===== config.mk =====
export PLATFORM = asap7
export DESIGN_NAME = game_flow_controller
export DESIGN_NICKNAME = d
export VERILOG_FILES = /design/src/rtl/rail_rush_pkg.sv /design/src/rtl/game_flow_controller_frame_down_counter.sv /design/src/rtl/game_flow_controller.sv
export SDC_FILE = /design/constraint.sdc
export NUM_CORES = 1
export LEC_CHECK = 0
export ABC_CLOCK_PERIOD_IN_PS = 330
export BUFFER_PORTS_ARGS = -buffer_cell BUFx2_ASAP7_75t_R
export CAP_MARGIN = 30
export CORE_MARGIN = 1.5
export CORE_UTILIZATION = 50
export CORNER = TC
export DETAILED_ROUTE_END_ITERATION = 8
export GPL_ROUTABILITY_DRIVEN = 0
export GPL_TIMING_DRIVEN = 0
export PLACE_DENSITY = 0.74
export SLEW_MARGIN = 20
export SYNTH_ARGS = -nofsm -noshare
export SYNTH_HDL_FRONTEND = slang
export SYNTH_HIERARCHICAL = 1
export SYNTH_MINIMUM_KEEP_SIZE = 0
export SYNTH_SLANG_ARGS = --single-unit

===== constraint.sdc =====
# times in ps, capacitances in fF
create_clock -name clock -period 330 [get_ports clock]
set_input_delay 33 -clock clock [delete_from_list [all_inputs] [get_ports clock]]
set_output_delay 33 -clock clock [all_outputs]
set_load 10 [all_outputs]

===== src/rtl/rail_rush_pkg.sv =====
// Shared Rail Rush types and constants: game states, speed width, lane and obstacle encodings.
package rail_rush_pkg;

  typedef enum logic [2:0] {
    IDLE      = 3'd0,
    COUNTDOWN = 3'd1,
    RUN       = 3'd2,
    HIT_PAUSE = 3'd3,
    GAME_OVER = 3'd4
  } game_state_t;

  localparam int SPEED_W = 4;
  localparam int CD_W    = 8;

  localparam int         LANE_COUNT  = 3;
  localparam logic [1:0] LANE_LEFT   = 2'd0;
  localparam logic [1:0] LANE_CENTER = 2'd1;
  localparam logic [1:0] LANE_RIGHT  = 2'd2;

  typedef enum logic [1:0] {
    OBS_NONE    = 2'd0,
    OBS_BARRIER = 2'd1,
    OBS_TRAIN   = 2'd2,
    OBS_COIN    = 2'd3
  } obstacle_type_t;

  // Next speed step, clamped at the supplied ceiling.
  function automatic logic [SPEED_W-1:0] speed_step(input logic [SPEED_W-1:0] cur,
                                                    input logic [SPEED_W-1:0] ceiling);
    if (cur >= ceiling) begin
      return ceiling;
    end else begin
      return cur + {{(SPEED_W-1){1'b0}}, 1'b1};
    end
  endfunction

endpackage


===== src/rtl/game_flow_controller_frame_down_counter.sv =====
// Frame-paced down counter shared by the COUNTDOWN and HIT_PAUSE phases.
// Counts down on each tick, stops at zero; done flags the last frame (count == 1).
module frame_down_counter
  import rail_rush_pkg::*;
(
  input  logic            clock,
  input  logic            reset,
  input  logic            load,
  input  logic [CD_W-1:0] load_value,
  input  logic            clear,
  input  logic            tick,
  output logic [CD_W-1:0] count,
  output logic            done
);

  logic [CD_W-1:0] count_r;

  // Load has priority over clear, clear over the per-frame decrement.
  always_ff @(posedge clock or posedge reset) begin
    if (reset) begin
      count_r <= {CD_W{1'b0}};
    end else if (load) begin
      count_r <= load_value;
    end else if (clear) begin
      count_r <= {CD_W{1'b0}};
    end else if (tick && (count_r != {CD_W{1'b0}})) begin
      count_r <= count_r - {{(CD_W-1){1'b0}}, 1'b1};
    end else begin
      count_r <= count_r;
    end
  end

  assign count = count_r;
  assign done  = (count_r == {{(CD_W-1){1'b0}}, 1'b1});

endmodule


===== src/rtl/game_flow_controller.sv =====
// Rail Rush gameplay sequencer: IDLE -> COUNTDOWN -> RUN -> HIT_PAUSE / GAME_OVER,
// with lives, saturating score, speed ramp and high score tracking.
module game_flow_controller
  import rail_rush_pkg::*;
#(
  parameter int unsigned START_LIVES      = 3,
  parameter int unsigned COUNTDOWN_FRAMES = 180,
  parameter int unsigned PAUSE_FRAMES     = 60,
  parameter int unsigned SPEED_INIT       = 2,
  parameter int unsigned SPEED_MAX        = 12,
  parameter int unsigned RAMP_FRAMES      = 600,
  parameter int unsigned SCORE_W          = 16
) (
  input  logic               clock,
  input  logic               reset,
  input  logic               frame_done,
  input  logic               start_btn,
  input  logic               hit,
  output logic               game_active,
  output logic [SPEED_W-1:0] speed,
  output logic               obs_flush,
  output logic [2:0]         state,
  output logic [2:0]         lives,
  output logic [CD_W-1:0]    countdown,
  output logic [SCORE_W-1:0] score,
  output logic [SCORE_W-1:0] high_score
);

  localparam int unsigned RAMP_W = (RAMP_FRAMES > 1) ? $clog2(RAMP_FRAMES) : 1;
  localparam logic [RAMP_W-1:0]  RAMP_LAST   = RAMP_W'(RAMP_FRAMES - 1);
  localparam logic [SPEED_W-1:0] SPEED_CEIL  = SPEED_W'(SPEED_MAX);
  localparam logic [SPEED_W-1:0] SPEED_START = SPEED_W'(SPEED_INIT);
  localparam logic [2:0]         LIVES_START = 3'(START_LIVES);

  game_state_t        state_r;
  logic               game_active_r;
  logic [SPEED_W-1:0] speed_r;
  logic               obs_flush_r;
  logic [2:0]         lives_r;
  logic [SCORE_W-1:0] score_r;
  logic [SCORE_W-1:0] high_score_r;
  logic [RAMP_W-1:0]  ramp_r;
  logic               start_q_r;
  logic               hs_pending_r;

  logic               start_rise_s;
  logic [SCORE_W:0]   score_sum_s;
  logic [SCORE_W-1:0] score_next_s;
  logic               cnt_load_s;
  logic [CD_W-1:0]    cnt_value_s;
  logic               cnt_clear_s;
  logic               cnt_tick_s;
  logic [CD_W-1:0]    cnt_count_s;
  logic               cnt_done_s;

  // Start edge detect and saturating score increment.
  always_comb begin
    start_rise_s = start_btn & ~start_q_r;
    score_sum_s  = {1'b0, score_r} + {{(SCORE_W+1-SPEED_W){1'b0}}, speed_r};
    if (score_sum_s[SCORE_W]) begin
      score_next_s = {SCORE_W{1'b1}};
    end else begin
      score_next_s = score_sum_s[SCORE_W-1:0];
    end
  end

  // Counter control: load on game start and non-fatal hit, tick only in timed phases.
  always_comb begin
    cnt_load_s  = 1'b0;
    cnt_value_s = {CD_W{1'b0}};
    cnt_clear_s = 1'b0;
    cnt_tick_s  = 1'b0;
    case (state_r)
      IDLE, GAME_OVER: begin
        if (start_rise_s) begin
          cnt_load_s  = 1'b1;
          cnt_value_s = CD_W'(COUNTDOWN_FRAMES);
        end else begin
          cnt_load_s  = 1'b0;
        end
      end
      COUNTDOWN, HIT_PAUSE: begin
        cnt_tick_s = frame_done;
      end
      RUN: begin
        if (frame_done && hit && (lives_r != 3'd1)) begin
          cnt_load_s  = 1'b1;
          cnt_value_s = CD_W'(PAUSE_FRAMES);
        end else begin
          cnt_load_s  = 1'b0;
        end
      end
      default: begin
        cnt_clear_s = 1'b1;
      end
    endcase
  end

  frame_down_counter u_frame_down_counter (
    .clock      (clock),
    .reset      (reset),
    .load       (cnt_load_s),
    .load_value (cnt_value_s),
    .clear      (cnt_clear_s),
    .tick       (cnt_tick_s),
    .count      (cnt_count_s),
    .done       (cnt_done_s)
  );

  // Game flow FSM with lives, score, speed ramp and high score.
  always_ff @(posedge clock or posedge reset) begin
    if (reset) begin
      state_r       <= IDLE;
      game_active_r <= 1'b0;
      speed_r       <= {SPEED_W{1'b0}};
      obs_flush_r   <= 1'b0;
      lives_r       <= 3'd0;
      score_r       <= {SCORE_W{1'b0}};
      high_score_r  <= {SCORE_W{1'b0}};
      ramp_r        <= {RAMP_W{1'b0}};
      start_q_r     <= 1'b0;
      hs_pending_r  <= 1'b0;
    end else begin
      start_q_r   <= start_btn;
      obs_flush_r <= 1'b0;
      if (hs_pending_r) begin
        hs_pending_r <= 1'b0;
        if (score_r > high_score_r) begin
          high_score_r <= score_r;
        end
      end
      case (state_r)
        IDLE, GAME_OVER: begin
          game_active_r <= 1'b0;
          if (start_rise_s) begin
            state_r     <= COUNTDOWN;
            lives_r     <= LIVES_START;
            score_r     <= {SCORE_W{1'b0}};
            speed_r     <= SPEED_START;
            ramp_r      <= {RAMP_W{1'b0}};
            obs_flush_r <= 1'b1;
          end
        end
        COUNTDOWN: begin
          game_active_r <= 1'b0;
          if (frame_done && cnt_done_s) begin
            state_r       <= RUN;
            game_active_r <= 1'b1;
          end
        end
        RUN: begin
          if (frame_done && hit) begin
            game_active_r <= 1'b0;
            lives_r       <= lives_r - 3'd1;
            if (lives_r == 3'd1) begin
              state_r      <= GAME_OVER;
              speed_r      <= {SPEED_W{1'b0}};
              hs_pending_r <= 1'b1;
            end else begin
              state_r <= HIT_PAUSE;
            end
          end else begin
            game_active_r <= 1'b1;
            if (frame_done) begin
              score_r <= score_next_s;
              if (ramp_r == RAMP_LAST) begin
                ramp_r  <= {RAMP_W{1'b0}};
                speed_r <= speed_step(speed_r, SPEED_CEIL);
              end else begin
                ramp_r <= ramp_r + {{(RAMP_W-1){1'b0}}, 1'b1};
              end
            end
          end
        end
        HIT_PAUSE: begin
          // Flush lands while game_active is still low; movement resumes a cycle later.
          game_active_r <= 1'b0;
          if (frame_done && cnt_done_s) begin
            state_r     <= RUN;
            obs_flush_r <= 1'b1;
          end
        end
        default: begin
          state_r       <= IDLE;
          game_active_r <= 1'b0;
          speed_r       <= {SPEED_W{1'b0}};
          lives_r       <= 3'd0;
        end
      endcase
    end
  end

  assign game_active = game_active_r;
  assign speed       = speed_r;
  assign obs_flush   = obs_flush_r;
  assign state       = state_r;
  assign lives       = lives_r;
  assign countdown   = cnt_count_s;
  assign score       = score_r;
  assign high_score  = high_score_r;

endmodule


==> results of run 1 <==
[path summary, 6_finish.rpt]
kind / start / end / slack [ps]
max: score[7] / high_score[13] / -14
min: start_btn / start_q_r / 7
max reg2reg: score[7] / high_score[13] / -14
min reg2reg: score[8] / score[8] / 75
max in group asynchronous: reset / ramp_r[1] / 222
min in group asynchronous: reset / u_frame_down_counter/count[1] / 18
[power by group through the flow]
| stage | clock network, W | registers (W) | logic (W) |
|---|---|---|---|
| after floorplan | 0 | 0.000313 | 0.000742 |
| final | 0.000195 | 0.000305 | 0.000953 |
| after CTS | 0.000197 | 0.000307 | 0.000937 |
| after global routing | 0.000206 | 0.000308 | 0.000988 |
| after global placement | 0 | 0.000321 | 0.000857 |
| after detailed placement | 0 | 0.000322 | 0.000866 |
[routing by layer]
metal  wire length [um]  track usage  share of wire
M2                  522       0.1949           0.39
M3                  659       0.1674           0.49
M4                  129      0.01881          0.096
M5                   34      0.02368          0.025
M6                    0            0              0
M7                    0            0              0
[worst register-to-register path, delay by kind of cell (launching register included)]
family                    cells  stage delay, ps
AOI/OAI and AO/OA             5             185
xor gates and xnor gates      1              26
buffers and inverters         1              23
DFF                           1              69
and+or+nand+nor               1              23
[logic make-up (layout without fill, tap and decap cells)]
family          count (synthesis)  in the layout  share of synthesized area
fa+ha+maj                       6              6                    0.01424
xor+xnor                       18             18                    0.04853
flops                          64             64                     0.4017
simple gates                  129            130                     0.2016
compound gates                134            134                     0.2436
other cells                     3             67                   0.002173
buf+inv                        92            213                    0.08812
[cells in the final DEF, fill, tap and decap left out, drive strengths merged]
cell type	instances
BUF	146
INV	67
DFFASRHQN	64
TIEHI	64
OA21	36
AO21	35
OR3	28
NAND2	20
OR4	15
XNOR2	15
AND2	15
NOR2	15
AND3	12
OA211	12
AO32	12
AOI21	11
OR2	11
OAI21	10
AND4	8
AOI22	6
MAJ	5
AO22	5
AND5	4
XOR2	3
TIELO	3
NAND3	2
OA22	2
AO221	1
AOI221	1
AOI211	1
AO211	1
OAI22	1
FA	1
[metrics by stage]
step	TNS [ps]	worst slack, ps	hold slack, ps
2_1_floorplan	-485.6	-31.17	22.62
3_3_place_gp	-836.7	-35.58	40.73
3_5_place_dp	-907.9	-36.74	41.07
4_1_cts	-193.9	-14.32	5.551
5_1_grt	-257.0	-18.41	5.267
6_report	-185.1	-14.14	7.338
[timing repair]
action,CTS,global route
endpoints found under the hold margin,20,0
setup buffers,30,13
resized for setup,11,5
setup endpoints to repair,41,28
hold buffers,5,0
pin swaps,15,14
cloned,3,0
[area by class of cell]
class                      count  area, um^2
sequential                    64       24.26
multi-input combinational    288       31.55
tie                           67       2.931
tap                           80       2.333
inverter                      67       3.149
timing repair buffer         108       9.098
fill                         662       40.71
clock buffer                  16       2.056
buffer                        22       2.304
[flip-flops by register name (all words and copies together), names as in the netlist]
| signal | count |
|---|---|
| obs_flush | 1 |
| start_q_r | 1 |
| u_frame_down_counter/count | 8 |
| speed | 4 |
| ramp_r | 10 |
| hs_pending_r | 1 |
| lives | 3 |
| score | 16 |
| game_active | 1 |
| high_score | 16 |
| state | 3 |
[Yosys cell counts, types with 2 or more instances]
cell and number:
XNOR2x2 12, BUFx3 3, AND4x2 3, TIEHIx1 2
NOR2x1 13, AND3x1 12, NAND3x1 2, OR3x1 28
OA21x2 36, AO21x1 35, XNOR2x1 3, BUFx2 17
OAI21x1 10, OA211x2 12, MAJx2 5, XOR2x2 3
INVx2 5, AOI21x1 11, DFFASRHQNx1 64, OA22x2 2
NAND2x1 20, BUFx6f 3, AND2x2 15, OR2x2 11
AND4x1 5, AO22x1 5, OR4x1 14, AND5x1 3
AO32x1 12, AOI22x1 6, INVx1 62
==> results.json, run 1 <==
{
  "status": "finished with violations",
  "violations": "setup timing",
  "slowest_stage": "DFFASRHQNx1",
  "grt_max_degree": 27,
  "pin_count": 57,
  "coreArea_um2": 118.4,
  "ir_drop_mv": 9.472,
  "grt_pass1_wl_um": 2133,
  "fp-row-count": 40,
  "crit_buf_inv": 1,
  "worstPathArrival_ps": 388,
  "drv_slew": 0,
  "fmax_mhz": 2906,
  "min_period_ps": 344.1,
  "cts.clk_slew.worst_paths_ps": 21,
  "ys_ff_latch": 64,
  "grt_pass1_vias": 4410,
  "max_slew_margin": 0.7796,
  "overflow": 0,
  "finalHoldViolCount": 0,
  "place_hpwl_um": 989.2,
  "setup_ws_ps": -14.14,
  "antenna_left": 0,
  "async_flop_share": 1.000,
  "cp_top_family": "compound AO/OA/AOI/OAI gates",
  "yosys_warnings": 33,
  "final_layout_size_suffix_gt1_frac": 0.4272,
  "timing.critical_path.required_ps": 374,
  "cts_tree": "done",
  "clock_latency_ps": 62,
  "ys_types": 43,
  "final_core_util": 0.6562,
  "placed_area_um2": 70.95,
  "drtPass1Iterations": 3,
  "cp_cell_sequence": "XNOR2x1, OA211x2, OA211x2, OA211x2, OA211x2, NOR2x2, BUFx6f, OA21x2",
  "area_growth_pct": 28.63,
  "seq_power_share": 0.210,
  "synth_top_cell_area_share": 0.4017,
  "worstPathMaxFanout": 5,
  "max_cap_violations": 0,
  "power_density_nw_per_um2": 18700,
  "synth_area_um2": 60.39,
  "yosys.area.top_type": "DFFASRHQNx1",
  "hold_class": "input port to flop",
  "cts_root_buffer": "BUFx4",
  "netlist_top_cells_area": "DFFASRHQNx1, OA21x2, AO21x1, INVx1, OR3x1",
  "start_util": 0.5101,
  "leakagePower_nw": 69.24,
  "cts_buffer_depth": 2,
  "track_usage": 0.08305,
  "routed_wl_um": 1346,
  "htree_levels": 3,
  "ff2ff_path_depth": 8,
  "die_h_um": 13.99,
  "fin_area_um2": 77.68,
  "crit_path_start_kind": "flop",
  "layout.nets": 633,
  "swShare": 0.4818,
  "die_x_um": 13.99,
  "end_kind": "flop",
  "finalPower_w": 0.001453,
  "fin_crit_sh": 1.043,
  "drtIter0Drc": 86,
  "clock-sinks": 64,
  "synth_cells": 446,
  "dieArea_um2": 195.7,
  "p_int_w": 0.0007528,
  "grt_setup_unrepaired": "yes",
  "worst_slew_pin_slew_ps": 70.54,
  "synth_ff_type": "DFFASRHQNx1",
  "holdPathStages": 3,
  "vias": 4878,
  "routed_via_density": 6.851,
  "cp_slowest_stage_delay_ps": 69,
  "seq_area_frac_synth": 0.4017,
  "layout.cells.non_filler": 712,
  "antenna-diode-count": 0,
  "cts_buffers": 9,
  "path_common_cell": "OA211x2",
  "drcViolationCount": 0,
  "avgRoutedWirePerCell_um": 1.890,
  "syn_area_per_cell_um2": 0.1354,
  "p_sw_w": 0.0007000,
  "comb_power_share": 0.656,
  "portBuffers": 56,
  "setup_viol": 16,
  "clock_skew_ps": 3.975,
  "crit_cells": 8,
  "critical_path_class": "flop to flop",
  "post-place-cells": 648,
  "pwr-share-clk": 0.134
}
Power figures use the tool's default switching activity.
==> inputs of run 2 (changes only) <==
Settings changed: CTS_BUF_LIST from default to BUFx2_ASAP7_75t_R BUFx4_ASAP7_75t_R BUFx8_ASAP7_75t_R.
==> run 2 against run 1 <==
Compared with the run above:
- via count fell by 0.21%
- first-iteration DRC count unchanged
- setup slack gained 0.12 ps
- fmax about the same
- sequential share of layout area is 0.20 points higher
- largest cell class unchanged
- count of clock-buffer cells in the layout shrank 4
- global-route usage did not move
- cell count grew 0.14%
- the flow still finishes with violations (setup timing)
- die area unchanged
- critical endpoint unchanged
- critical path depth unchanged
- non-clock buffer count grew 1
- worst hold slack got worse by 0.85 ps
- largest power group unchanged
==> results.json, run 2 (synthesis gave the netlist of run 1 again) <==
{
  "status": "finished with violations",
  "violations": "setup timing",
  "worstPathArrival_ps": 388,
  "portBuffers": 56,
  "vias": 4868,
  "end_kind": "flop",
  "pwr-share-clk": 0.105,
  "drv_slew": 0,
  "path_common_cell": "OA211x2",
  "dieArea_um2": 195.7,
  "cts_buffers": 9,
  "final_cell_mix": "BUFx2, DFFASRHQNx1, TIEHIx1, INVx1, BUFx3",
  "htree_levels": 3,
  "place_hpwl_um": 989.2,
  "clock_latency_ps": 62,
  "antenna_left": 0,
  "start_util": 0.5101,
  "grt_max_degree": 27,
  "seq_power_share": 0.217,
  "cts_buffer_depth": 2,
  "power_density_nw_per_um2": 18220,
  "grt_pass1_wl_um": 2137,
  "coreArea_um2": 118.4,
  "timing.critical_path.required_ps": 374,
  "fmax_mhz": 2907,
  "layout.nets": 634,
  "finalHoldViolCount": 0,
  "routed_wl_um": 1341,
  "min_period_ps": 344.0,
  "clock_skew_ps": 4.111,
  "max_cap_violations": 0,
  "timing.reg2reg.setup_slack_ps": -14,
  "die_x_um": 13.99,
  "final_layout_size_suffix_gt1_frac": 0.4281,
  "placed_area_um2": 70.95,
  "fp-row-count": 40,
  "antenna-diode-count": 0,
  "cts_tree": "done",
  "slowest_stage": "DFFASRHQNx1",
  "avgRoutedWirePerCell_um": 1.881,
  "cp_slowest_stage_delay_ps": 69,
  "grt_pass1_vias": 4418,
  "worst_slew_pin_slew_ps": 70.58,
  "p_int_w": 0.0007057,
  "crit_path_start_kind": "flop",
  "final_common_cell": "BUFx2",
  "p_sw_w": 0.0007003,
  "setup_viol": 16,
  "drtIter0Drc": 86,
  "cp_top_family": "compound AO/OA/AOI/OAI gates",
  "track_usage": 0.08305,
  "setup_ws_ps": -14.01,
  "overflow": 0,
  "max_slew_margin": 0.7794,
  "cts.clk_slew.worst_paths_ps": 21,
  "fin_crit_sh": 1.042,
  "critical_path_class": "flop to flop",
  "area_growth_pct": 27.81,
  "worstPathMaxFanout": 5,
  "fin_area_um2": 77.19,
  "cts_root_buffer": "BUFx4",
  "leakagePower_nw": 68.42,
  "comb_power_share": 0.678,
  "hold_class": "input port to flop",
  "routed_via_density": 6.827,
  "grt_setup_unrepaired": "yes",
  "clock-sinks": 64,
  "ir_drop_mv": 8.365,
  "pin_count": 57,
  "drtPass1Iterations": 3,
  "swShare": 0.4981,
  "crit_buf_inv": 1,
  "drcViolationCount": 0,
  "final_core_util": 0.6520,
  "die_h_um": 13.99,
  "cp_cell_sequence": "XNOR2x1, OA211x2, OA211x2, OA211x2, OA211x2, NOR2x2, BUFx6f, OA21x2"
}
run 2: worst paths after layout:
| path | depth (start not counted) | from | endpoint |
|---|---|---|---|
| max | 8 | score[7] | high_score[13] |
| min | 3 | start_btn | start_q_r |
| max reg2reg | 8 | score[7] | high_score[13] |
| min reg2reg | 2 | score[8] | score[8] |
| max in group asynchronous | 6 | reset | ramp_r[6] |
| min in group asynchronous | 4 | reset | u_frame_down_counter/count[3] |
run 2: repair_timing:
action,4_1_cts,5_1_grt
pin swaps,14,16
endpoints found under the setup margin,41,28
setup buffers,30,14
hold buffers,5,0
gates resized for setup,11,5
endpoints found under the hold margin,20,0
cloned,3,0
run 2: area by class of cell:
type	instances	area, um^2
clock buffers	12	1.239
flip-flops and latches	64	24.26
well taps	80	2.333
inverters	67	3.149
plain buffers	22	2.304
repair buffers	109	9.185
clock inverters	4	0.2333
fillers	658	41.20
tie cells	67	2.931
multi-input cells	288	31.55
run 2: worst register-to-register path, stage by stage (launching register included):
cell,delay [ps]
DFFASRHQNx1,69
XNOR2x1,26
OA211x2,39
OA211x2,42
OA211x2,37
OA211x2,44
NOR2x2,23
BUFx6f,24
OA21x2,22
run 2: power groups by stage:
stage | Clock (W) | Combinational [W] | Sequential, W
3_3_place_gp | 0 | 0.000857 | 0.000321
2_1_floorplan | 0 | 0.000742 | 0.000313
6_report | 0.000148 | 0.000954 | 0.000305
5_1_grt | 0.000158 | 0.000988 | 0.000308
4_1_cts | 0.000149 | 0.000937 | 0.000307
3_5_place_dp | 0 | 0.000866 | 0.000322
run 2: per-layer routing:
layer / GRT usage / up-vias / wire length, um
M1: - / 1833 / -
M2: 0.1953 / 2693 / 526
M3: 0.1680 / 307 / 658
M4: 0.02185 / 35 / 126
M5: 0.01932 / 0 / 29
M6: 0 / 0 / 0
M7: 0 / - / 0
run 2: stage by stage:
| step | hold slack (ps) | total power, W | std cells | TNS (ps) | worst slack [ps] |
|---|---|---|---|---|---|
| final | 6.490 | 0.001406 | 713 | -184.7 | -14.01 |
| after detailed placement | 41.07 | 0.001189 | 648 | -907.9 | -36.74 |
| after CTS | 5.273 | 0.001393 | 701 | -196.9 | -14.75 |
| after global placement | 40.73 | 0.001178 | 646 | -836.7 | -35.58 |
| after floorplan | 22.62 | 0.001055 | 510 | -485.6 | -31.17 |
| after global routing | 5.158 | 0.001455 | 713 | -254.6 | -18.45 |
==> inputs of run 3 (changes only) <==
Settings changed: SETUP_SLACK_MARGIN from default to 30.0.
==> run 3 against run 2 <==
Compared with the run above:
- the flow still finishes with violations (setup timing)
- largest power group unchanged
- non-clock buffer count up 20
- via count up 4.3%
- routed wire length up 6.9%
- clock skew down 0.37 ps
- global-route usage up 0.54 points
==> results.json, run 3 (synthesis gave the netlist of run 1 again) <==
{
  "finalHoldViolCount": 0,
  "cts_buffers": 9,
  "worstPathMaxFanout": 5,
  "swShare": 0.4739,
  "fp-row-count": 40,
  "cp_cell_sequence": "XNOR2x1, OA211x2, OA211x2, OA211x2, OA211x2, BUFx6f, NOR2x2, BUFx6f, OA21x2",
  "start_util": 0.5101,
  "comb_power_share": 0.697,
  "crit_buf_inv": 2,
  "worst_slew_pin_slew_ps": 70.30,
  "place_hpwl_um": 990.8,
  "track_usage": 0.08844,
  "avgRoutedWirePerCell_um": 1.963,
  "pre_cts_ws_ps": -39.68,
  "cp_top_family": "compound AO/OA/AOI/OAI gates",
  "wl_m2_um": 517,
  "portBuffers": 56,
  "drcViolationCount": 0,
  "layout.cells.non_filler": 730,
  "ir_drop_mv": 9.229,
  "die_h_um": 13.99,
  "pwr-share-clk": 0.105,
  "vias": 5077,
  "final.fill_count": 598,
  "drv_slew": 0,
  "routed_via_density": 6.955,
  "slowest_stage": "DFFASRHQNx1",
  "end_kind": "flop",
  "final_layout_size_suffix_gt1_frac": 0.4538,
  "antenna-diode-count": 0,
  "grt_pass1_vias": 4593,
  "power_density_nw_per_um2": 19130,
  "cts.clk_slew.worst_paths_ps": 20,
  "die_x_um": 13.99,
  "final_cell_mix": "BUFx2, DFFASRHQNx1, TIEHIx1, BUFx3, INVx1",
  "timing.reg2reg.setup_slack_ps": -17,
  "tns_ps": -265.6,
  "clock_latency_ps": 62,
  "hp-start": "start_btn",
  "seq_power_share": 0.198,
  "grt_setup_unrepaired": "yes",
  "dr.max_layer_used": "M5",
  "dieArea_um2": 195.7,
  "hold_class": "input port to flop",
  "pin_count": 57,
  "critical_path_class": "flop to flop",
  "fmax_mhz": 2879,
  "setup_viol": 21,
  "crit_path_start_kind": "flop",
  "final_core_util": 0.6810,
  "area_growth_pct": 33.51,
  "holdPathEnd": "start_q_r",
  "fin_crit_sh": 1.052,
  "cts_buffer_depth": 2,
  "wl_m3_um": 745,
  "antenna_left": 0,
  "cts_tree": "done",
  "overflow": 0,
  "wl_m4_um": 139,
  "timing.critical_path.required_ps": 374,
  "status": "finished with violations",
  "holdPathStages": 3,
  "finalPower_w": 0.001542,
  "worstPathArrival_ps": 392,
  "drtPass1Iterations": 3,
  "min_period_ps": 347.3,
  "final_common_cell": "BUFx2",
  "ff2ff_path_depth": 9,
  "post-place-cells": 648,
  "layout.nets": 653,
  "cp_slowest_stage_delay_ps": 69,
  "htree_levels": 3,
  "grt_pass1_wl_um": 2270,
  "violations": "setup timing",
  "setup_ws_ps": -17.30,
  "clock_skew_ps": 3.742,
  "drtIter0Drc": 156,
  "r2r-start": "score[7]",
  "routed_wl_um": 1433,
  "clock-sinks": 64,
  "max_cap_violations": 0,
  "coreArea_um2": 118.4,
  "reg2reg_to": "high_score[12]",
  "p_sw_w": 0.0007309,
  "cts_root_buffer": "BUFx4",
  "p_int_w": 0.0008112,
  "grt_max_degree": 27,
  "path_common_cell": "OA211x2",
  "leakagePower_nw": 74.71,
  "max_slew_margin": 0.7803
}
[run 3: cell count changes in the layout (fill, tap and decap cells not counted), sizes merged]
cell,change
NOR2,-1
BUF,+22
INV,-4
[run 3: area by class of cell]
class                           instances  area (um^2)  share of cell area
Multi-Input combinational cell        287        31.93              0.3960
Timing Repair Buffer                  126        11.14              0.1382
Tie cell                               67        2.931             0.03635
Tap cell                               80        2.333             0.02893
Clock buffer                           14        1.589             0.01971
Inverter                               67        3.222             0.03996
Sequential cell                        64        24.26              0.3009
Buffer                                 25        3.222             0.03996
[run 3: metrics by stage]
| step | hold slack, ps | instance area [um^2] |
|---|---|---|
| after CTS | 6.161 | 78.95 |
| after floorplan | 22.62 | 64.18 |
| final | 7.313 | 80.63 |
| after global placement | 40.69 | 70.60 |
| after global routing | 4.590 | 80.63 |
| after detailed placement | 40.88 | 71.19 |
[run 3: timing repair]
item                                   in CTS  in global routing
setup endpoints to repair                  52                 54
hold buffers                                5                  0
pin swaps                                  38                 33
gates cloned                                2                  1
setup buffers                              47                 13
endpoints found under the hold margin      16                  0
resized for setup                          36                 11
[run 3: routing by layer]
| layer | vias up | global-route usage |
|---|---|---|
| M1 | 1867 | - |
| M2 | 2802 | 0.2033 |
| M3 | 369 | 0.1830 |
| M4 | 39 | 0.02084 |
| M5 | 0 | 0.02285 |
| M6 | 0 | 0 |
| M7 | - | 0 |
[run 3: worst register-to-register path: cells and delay by family (launching register included)]
family / cells / stage delay, ps
flops: 1 / 69
simple gates: 1 / 18
buf+inv: 2 / 44
compound gates: 5 / 172
xor+xnor: 1 / 27
[run 3: power groups by stage]
| stage | combinational (W) | sequential (W) | clock, W |
|---|---|---|---|
| 2_1_floorplan | 0.000747 | 0.000313 | 0 |
| 3_3_place_gp | 0.000862 | 0.000321 | 0 |
| 3_5_place_dp | 0.000871 | 0.000322 | 0 |
| 4_1_cts | 0.00101 | 0.000306 | 0.000164 |
| 5_1_grt | 0.00111 | 0.000310 | 0.000171 |
| 6_report | 0.00107 | 0.000306 | 0.000162 |
[run 3: worst max path at each step]
stage,from,to,cells after the start
after floorplan,score[5],high_score[0],9
after global placement,score[7],high_score[12],9
after detailed placement,score[7],high_score[12],9
after CTS,score[7],high_score[12],9
after global routing,high_score[7],high_score[14],9
final,score[7],high_score[12],9
